<file path="config.mk">
export PLATFORM = asap7
export DESIGN_NAME = fetch_buffer
export DESIGN_NICKNAME = d
export VERILOG_FILES = /design/src/rtl/fetch_buffer.sv
export SDC_FILE = /design/constraint.sdc
export NUM_CORES = 1
export LEC_CHECK = 0
export BUFFER_PORTS_ARGS = -buffer_cell BUFx2_ASAP7_75t_R
export CAP_MARGIN = 10
export CORE_ASPECT_RATIO = 0.8
export CORE_UTILIZATION = 45
export CORNER = TC
export DETAILED_ROUTE_END_ITERATION = 10
export GPL_ROUTABILITY_DRIVEN = 0
export PLACE_DENSITY = 0.76
export REMOVE_ABC_BUFFERS = 1
export SLEW_MARGIN = 5
export SYNTH_ARGS = -nofsm -noshare
export SYNTH_HDL_FRONTEND = slang
export SYNTH_SLANG_ARGS = --single-unit
</file>
<file path="constraint.sdc">
# times in ps, capacitances in fF
create_clock -name clk -period 1060 [get_ports clk]
set_input_delay 159 -clock clk [delete_from_list [all_inputs] [get_ports clk]]
set_output_delay 159 -clock clk [all_outputs]
set_load 1 [all_outputs]
</file>
<file path="src/rtl/fetch_buffer.sv">
// Instruction prefetch buffer: request/ready fetch into a small {PC, instr} FIFO feeding decode.
// Redirects flush the FIFO; a request left hanging by the redirect is drained in DISCARD.
module fetch_buffer #(
  parameter int          DEPTH    = 4,
  parameter logic [31:0] RESET_PC = 32'h0000_0000
) (
  input  logic                     clk,
  input  logic                     rst,
  input  logic                     redirect,
  input  logic [31:0]              redirectPC,
  input  logic                     stall,
  output logic                     memReq,
  output logic [31:0]              memAddr,
  input  logic                     memReady,
  input  logic [31:0]              memData,
  output logic                     valid,
  output logic [31:0]              instrOut,
  output logic [31:0]              pcOut,
  output logic [31:0]              pcPlus4Out,
  output logic [$clog2(DEPTH):0]   count
);
  localparam int AW = $clog2(DEPTH);
  localparam int CW = AW + 1;
  localparam logic [CW-1:0] FULL = CW'(DEPTH);
  localparam logic [31:0]   NOP  = 32'h0000_0013;

  typedef enum logic {FETCH, DISCARD} state_t;

  state_t         state_q, state_d;
  logic [31:0]    fetch_pc, discard_addr;
  logic [AW-1:0]  rd_ptr, wr_ptr;
  logic [CW-1:0]  count_q;
  logic [31:0]    pc_mem    [DEPTH];
  logic [31:0]    instr_mem [DEPTH];
  logic           xfer, push, pop;

  // rst gates memReq so no request is presented while reset is held
  assign memReq  = !rst && ((state_q == DISCARD) || (count_q != FULL));
  assign memAddr = (state_q == DISCARD) ? discard_addr : fetch_pc;
  assign xfer    = memReq && memReady;
  assign push    = xfer && (state_q == FETCH) && !redirect;
  assign pop     = valid && !stall && !redirect;

  assign count      = count_q;
  assign valid      = (count_q != '0);
  assign instrOut   = valid ? instr_mem[rd_ptr] : NOP;
  assign pcOut      = valid ? pc_mem[rd_ptr] : 32'h0;
  assign pcPlus4Out = valid ? pc_mem[rd_ptr] + 32'd4 : 32'h0;

  always_ff @(posedge clk or posedge rst) begin
    if (rst) state_q <= FETCH;
    else     state_q <= state_d;
  end

  always_comb begin
    state_d = state_q;
    case (state_q)
      FETCH:   if (redirect && memReq && !memReady) state_d = DISCARD;
      DISCARD: if (memReady) state_d = FETCH;
      default: state_d = FETCH;
    endcase
  end

  always_ff @(posedge clk or posedge rst) begin
    if (rst) begin
      fetch_pc     <= RESET_PC;
      discard_addr <= RESET_PC;
      rd_ptr       <= '0;
      wr_ptr       <= '0;
      count_q      <= '0;
    end else if (redirect) begin
      fetch_pc <= redirectPC;
      rd_ptr   <= '0;
      wr_ptr   <= '0;
      count_q  <= '0;
      // the abandoned address must stay on memAddr until memory accepts it
      if (state_q == FETCH && state_d == DISCARD) discard_addr <= fetch_pc;
    end else begin
      if (push) begin
        wr_ptr   <= wr_ptr + AW'(1);
        fetch_pc <= fetch_pc + 32'd4;
      end
      if (pop) rd_ptr <= rd_ptr + AW'(1);
      case ({push, pop})
        2'b10:   count_q <= count_q + CW'(1);
        2'b01:   count_q <= count_q - CW'(1);
        default: count_q <= count_q;
      endcase
    end
  end

  always_ff @(posedge clk) begin
    if (push) begin
      pc_mem[wr_ptr]    <= fetch_pc;
      instr_mem[wr_ptr] <= memData;
    end
  end

endmodule

</file>
==> results of run 1 <==
registers in the layout (all words and copies together) (netlist names):
name	flops
instr_mem	128
pc_mem	128
discard_addr	32
fetch_pc	32
count	3
rd_ptr	2
wr_ptr	2
state_q	1
synthesized netlist by cell type, types with 4 or more instances:
| cell type | count | area (um^2) |
|---|---|---|
| OR2x2 | 29 | 2.54 |
| OR4x1 | 10 | 1.02 |
| INVx1 | 157 | 6.87 |
| OR5x1 | 4 | 0.467 |
| AO21x1 | 197 | 17.2 |
| OA21x2 | 149 | 15.2 |
| AOI21x1 | 91 | 10.6 |
| BUFx2 | 153 | 11.2 |
| AND4x1 | 12 | 1.22 |
| OAI21x1 | 15 | 1.75 |
| DFFHQNx1 | 256 | 74.6 |
| XNOR2x2 | 7 | 1.12 |
| DFFASRHQNx1 | 72 | 27.3 |
| OA211x2 | 124 | 14.5 |
| NAND2x1 | 237 | 20.7 |
| NOR2x1 | 86 | 7.52 |
| OR3x1 | 24 | 2.10 |
| AND3x1 | 29 | 2.54 |
| BUFx3 | 5 | 0.437 |
| AND5x1 | 4 | 0.467 |
| AND2x2 | 210 | 18.4 |
| XOR2x2 | 14 | 2.25 |
| AO32x1 | 9 | 1.05 |
cell usage in the layout (no fill, tap or decap), types with 2 or more instances in the layout:
cell type and instances:
DFFHQNx1 256, NAND2x1 237, AND2x2 210, BUFx2 205
AO21x1 197, INVx1 154, OA21x2 149, OA211x2 124
AOI21x1 91, NOR2x1 86, DFFASRHQNx1 72, TIEHIx1 72
AND3x1 29, OR2x2 29, OR3x1 24, BUFx3 17
BUFx16f 16, OAI21x1 15, XOR2x2 14, AND4x1 12
OR4x1 10, AO32x1 9, XNOR2x2 7, BUFx4f 6
INVx2 4, OR5x1 4, AND5x1 4, OA22x2 3
OA222x2 3, BUFx8 3, BUFx6f 3, AO221x1 2
NOR3x1 2, AOI211x1 2
power by group:
group | switching [mW] | internal, mW | leakage (nW)
Combinational | 0.148 | 0.170 | 155
Sequential | 0.0497 | 0.455 | 69.9
Clock | 0.127 | 0.133 | 10.6
Total | 0.325 | 0.757 | 235
through the flow:
stage | area, um^2 | hold WS [ps] | util (%)
2_1_floorplan | 235 | 50.1 | -
3_3_place_gp | 257 | 51.2 | 48.3
3_5_place_dp | 257 | 51.6 | 48.3
4_1_cts | 265 | 51.6 | 49.7
5_1_grt | 265 | 53.0 | 49.7
6_report | 265 | 51.0 | 49.7
layer usage:
layer	up-vias	part of all wire, %
M3	1079	46
M7	-	0
M6	0	0
M5	2	3.1
M2	9470	39
M4	154	12
M1	6549	-
critical path: cells and delay by family, from the launching register on:
| family | cells | cell delay [ps] |
|---|---|---|
| and+or+nand+nor | 3 | 179 |
| DFF | 1 | 63 |
| buffers and inverters | 3 | 200 |
| AOI/OAI and AO/OA | 3 | 108 |
worst max-delay path by stage:
stage,start,end,slack [ps],cells past startpoint
floorplan,rd_ptr[0],pcPlus4Out[16],-475,7
global placement,rd_ptr[0],pcPlus4Out[25],355,9
detailed placement,rd_ptr[0],pcPlus4Out[25],346,9
CTS,rd_ptr[0],pcPlus4Out[25],249,9
global route,rd_ptr[0],pcPlus4Out[25],223,9
finish,rd_ptr[0],pcPlus4Out[25],251,9
layout make-up:
cell class / instances / share of cell area (%)
Clock buffer: 31 / 2.59
Clock inverter: 2 / 0.160
Inverter: 157 / 2.62
Multi-Input combinational cell: 1267 / 46.6
Sequential cell: 328 / 38.5
Tap cell: 191 / 2.10
Tie cell: 72 / 1.19
Timing Repair Buffer: 221 / 6.26
cells by family (layout without fill, tap and decap cells):
| logic type | count (synthesis) | after routing | synth area share [%] |
|---|---|---|---|
| simple gates | 649 | 649 | 23.6 |
| compound gates | 597 | 597 | 25.5 |
| xor+xnor | 21 | 21 | 1.38 |
| buf+inv | 318 | 411 | 7.74 |
| flops | 328 | 328 | 41.8 |
| other cells | 1 | 72 | 0.0179 |
==> impl_metrics.json, run 1 <==
{
  "async_flop_share_pct": 22.0,
  "startpoint_type": "register",
  "critPathCaptureType": "primary output",
  "cts_buffers": 19,
  "critPathKind": "register to primary output",
  "cp.arrival_ps": 650,
  "multi_input_area_um2": 123,
  "wirelength_um": 5520,
  "htree_levels": 1,
  "tightest_slew_ps": 286,
  "total_power_mw": 1.08,
  "ir_drop_uv": 1730,
  "r2r-end": "instr_mem[1][30]",
  "skew_ps": 9.36,
  "min_to": "pc_mem[1][13]",
  "track_usage_pct": 10.0,
  "synth_seq_cells": 328,
  "path_cells": "BUFx3 > INVx1 > OAI21x1 > AO21x1 > AND4x1 > AND3x1 > NAND2x1 > OA211x2 > BUFx2",
  "fin_tns_setup_ps": 0,
  "clk_path_buf_depth": 3,
  "r2r_start": "state_q",
  "netlist_area_um2": 244,
  "drtPass1Iterations": 4,
  "fill_cells": 2695,
  "cts-root-buf": "BUFx8",
  "gr-total-overflow": 0,
  "cts_num_sinks": 328,
  "syn_inst": 1914,
  "fin_nets": 2135,
  "crit_slowest_cell": "AND4x1",
  "wl_per_cell_um": 2.43,
  "max_slew_margin_pct": 10.5,
  "hp-class": "register to register",
  "dr_wl_m4_um": 661,
  "fp.dieW_um": 28.0,
  "slew_violations": 0,
  "wirelength_m2_um": 2130,
  "dp_hpwl_um": 3660,
  "synth_seq_area_share_pct": 41.8,
  "r2r_setup_slack_ps": 475,
  "holdPathStages": 1,
  "io_pins": 202,
  "min_from": "pc_mem[1][13]",
  "num_antenna_cells": 0,
  "grt_max_degree": 111,
  "dp.cells": 2236,
  "gr-max-usage-layer": "M2",
  "cts-resized-gates": 0,
  "use_m2_pct": 24.6,
  "finalCritPeriodShare_pct": 76.3,
  "rr_worst_depth": 7,
  "cts_tree": "done",
  "grt_use_m4_pct": 3.22,
  "seqCellArea_um2": 102,
  "p_leak_nw": 235,
  "status": "complete, no violations",
  "routed_via_density": 7.60,
  "clk-insertion-delay-late_ps": 91,
  "drive_gt1_share_pct": 38.4,
  "fp.dieH_um": 22.8,
  "routed-via-count": 17254,
  "num_rows": 76,
  "finalHoldViolCount": 0,
  "finalWorstSetupSlack_ps": 251,
  "initial_core_util_pct": 45.8,
  "postCtsHoldBufs": 0,
  "critPathRequiredTime_ps": 901,
  "post-cts-setup-buffers": 0,
  "port-buffer-count": 201,
  "path_clk_slew_ps": 17,
  "ys.flop_type": "DFFHQNx1",
  "area_growth_pct": 8.43,
  "fmax_mhz": 1240,
  "place_ws_ps": 346,
  "grt_pass1_wl_um": 8450,
  "grt_pass1_vias": 15897,
  "route.m3.wl_um": 2550,
  "slowest_delay_ps": 97,
  "setup_violations": 0,
  "ant_nets": 0,
  "rsz0062_at_grt": "false",
  "ys_warn_count": 1,
  "drc_errors": 0,
  "powerDensity_nw_per_um2": 4090,
  "final_cell_count_no_fill": 2269,
  "post-route-min-period_ps": 809,
  "die-area_um2": 640,
  "synth_area_per_cell_um2": 0.128,
  "use_m3_pct": 19.4,
  "first_iter_violations": 378,
  "worst-path-max-fanout": 62,
  "yosysUniqueCellTypes": 34,
  "core_area_um2": 533,
  "drv_cap": 0
}
(Power assumes the default switching activity.)
==> run 2, diff against run 1 <==
- ABC_AREA: not set -> 1
- PLACE_DENSITY: 0.76 -> 0.78
- clock period: 1060 -> 740 ps (I/O delays scaled with it)
==> impl_metrics.json, run 2 <==
{
  "p_leak_nw": 228,
  "yosysUniqueCellTypes": 36,
  "ant_nets": 0,
  "yosysMostFrequentCell": "NAND2x1",
  "drive_gt1_share_pct": 26.5,
  "cts_buffers": 19,
  "wirelength_m2_um": 2350,
  "ys.flop_type": "DFFHQNx1",
  "cts-resized-gates": 0,
  "synth-simple-area-share_pct": 26.1,
  "gr-total-overflow": 0,
  "num_rows": 78,
  "wirelength_um": 5860,
  "grt_pass1_vias": 16483,
  "netlist_area_um2": 256,
  "route.m3.wl_um": 2670,
  "first_iter_violations": 285,
  "synth_seq_area_share_pct": 39.8,
  "routed-via-count": 18177,
  "rr_worst_depth": 7,
  "cp.arrival_ps": 562,
  "worst-path-max-fanout": 124,
  "setup_violations": 0,
  "wl_per_cell_um": 2.43,
  "clk_path_buf_depth": 3,
  "max_slew_margin_pct": 5.64,
  "finalCritPeriodShare_pct": 91.0,
  "p_sw_share_pct": 39.7,
  "switchingPower_mw": 0.924,
  "synth_seq_cells": 328,
  "final_cell_mix": "NAND2x1 (343), NOR2x1 (317), AO21x1 (264)",
  "drc_errors": 0,
  "synth_area_leaders": "DFFHQNx1 (29%), NAND2x1 (12%), NOR2x1 (11%)",
  "dr_wl_m4_um": 675,
  "crit_slowest_cell": "BUFx6f",
  "rsz0062_at_grt": "false",
  "syn_inst": 2017,
  "finalWorstSetupSlack_ps": 66.5,
  "cp.depth": 12,
  "cts-root-buf": "BUFx8",
  "initial_core_util_pct": 45.7,
  "grt_pass1_wl_um": 8940,
  "place_ws_ps": 170,
  "dp_hpwl_um": 4010,
  "slowest_delay_ps": 85,
  "track_usage_pct": 10.3,
  "powerDensity_nw_per_um2": 8330,
  "critPathRequiredTime_ps": 629,
  "post-cts-setup-buffers": 0,
  "routed_via_density": 7.55,
  "startpoint_type": "register",
  "ir_drop_uv": 3680,
  "io_pins": 202,
  "power_frac_seq_pct": 33.0,
  "synth_comb_area_leader": "compound AO/OA/AOI/OAI gates",
  "post-route-min-period_ps": 673,
  "synth_top_area_share_pct": 29.1,
  "path_cells": "BUFx6f > OAI21x1 > NOR2x1 > NOR2x1 > NAND2x1 > INVx1 > NAND2x1 > NOR2x1 > NAND2x1 > OA21x2 > NOR2x1 > BUFx2",
  "drtPass1Iterations": 4,
  "finalHoldViolCount": 0,
  "synth_area_per_cell_um2": 0.127,
  "skew_ps": 9.54,
  "synth_xor_area_share_pct": 0.250,
  "fill_cells": 2834,
  "critPathCaptureType": "primary output",
  "crit_buf_inv": 3,
  "synthTopCellsByCount": "NAND2x1 (343), NOR2x1 (317), AO21x1 (264), OA21x2 (260), DFFHQNx1 (256)",
  "drv_cap": 0,
  "status": "complete, no violations",
  "synth-adder-area-share_pct": 0,
  "p_clk_share_pct": 16.8,
  "area_growth_pct": 9.03,
  "fp.dieW_um": 28.7,
  "path_clk_slew_ps": 20,
  "port-buffer-count": 201,
  "critical-path-top-delay-family": "simple AND/OR/NAND/NOR gates",
  "ys_warn_count": 1,
  "top_regs": "instr_mem (128), pc_mem (128)",
  "die-area_um2": 670,
  "grt_max_degree": 129,
  "htree_levels": 1,
  "synth-compound-area-share_pct": 27.8,
  "num_antenna_cells": 0,
  "slew_violations": 0,
  "crit_top_cell": "NOR2x1",
  "clk-insertion-delay-late_ps": 91,
  "holdPathStages": 2,
  "cts_tree": "done",
  "layout_commonest_cell": "NAND2x1",
  "core_area_um2": 561,
  "p_int_mw": 1.40,
  "fmax_mhz": 1480,
  "fin_nets": 2270,
  "hp-class": "primary input to register",
  "final_util_pct": 49.9,
  "fp.dieH_um": 23.4,
  "cts_num_sinks": 328,
  "total_power_mw": 2.33,
  "synth_largest_area_cell": "DFFHQNx1",
  "tightest_slew_ps": 302,
  "p_comb_share_pct": 50.2,
  "critPathKind": "register to primary output",
  "async_flop_share_pct": 22.0,
  "postCtsHoldBufs": 0
}
[run 2: logic make-up after synthesis]
family,after synthesis
AOI/OAI and AO/OA,702
xor gates and xnor gates,4
and+or+nand+nor,754
other,1
buffers and inverters,228
DFF,328
[run 2: per-stage QoR]
| step | hold WS [ps] | cell area [um^2] | setup TNS, ps | instances |
|---|---|---|---|---|
| 3_5_place_dp | 64.3 | 271 | 0 | 2376 |
| 4_1_cts | 35.7 | 280 | 0 | 2409 |
| 3_3_place_gp | 63.2 | 271 | 0 | 2376 |
| 6_report | 38.8 | 280 | 0 | 2409 |
| 5_1_grt | 34.6 | 280 | 0 | 2409 |
| 2_1_floorplan | 61.6 | 248 | -91404 | 1951 |
[run 2: area by class of cell]
class | count | area (um^2) | share of cell area, %
Sequential cell | 328 | 102 | 36.5
Clock inverter | 10 | 1.71 | 0.610
Tie cell | 72 | 3.15 | 1.13
Clock buffer | 23 | 6.44 | 2.30
Timing Repair Buffer | 229 | 17.5 | 6.26
Multi-Input combinational cell | 1460 | 139 | 49.7
Tap cell | 196 | 5.72 | 2.04
Inverter | 91 | 4.13 | 1.48
[run 2: final timing paths]
check                               from               to  slack [ps]
setup reg to reg                count[0]  instr_mem[2][5]         255
min in group asynchronous            rst         count[0]          70
hold reg to reg                 count[0]         count[0]          64
max in group asynchronous            rst      fetch_pc[5]         591
hold / removal             redirectPC[1]      fetch_pc[1]          39
setup / recovery               rd_ptr[0]   pcPlus4Out[29]          67
[run 2: worst reg2reg max path, stage delays in order (launching register included)]
cell and delay [ps]:
DFFASRHQNx1 70, NAND2x1 24, OA21x2 33, NAND2x1 61
NOR2x1 47, NAND2x1 105, BUFx3 77, OA21x2 49
[run 2: power groups by stage]
stage / logic (mW) / registers, mW / clock network [mW]
finish: 1.17 / 0.768 / 0.392
global route: 1.23 / 0.774 / 0.408
CTS: 1.18 / 0.769 / 0.394
detailed placement: 1.17 / 0.785 / 0
global placement: 1.16 / 0.783 / 0
floorplan: 0.890 / 0.808 / 0
[run 2: metal layers]
metal	vias up	global-route usage [%]	share of wire (%)
M7	-	0	0
M6	0	0	0
M5	0	1.57	2.8
M4	168	3.17	12
M3	1062	19.7	46
M2	10027	25.9	40
M1	6920	-	-
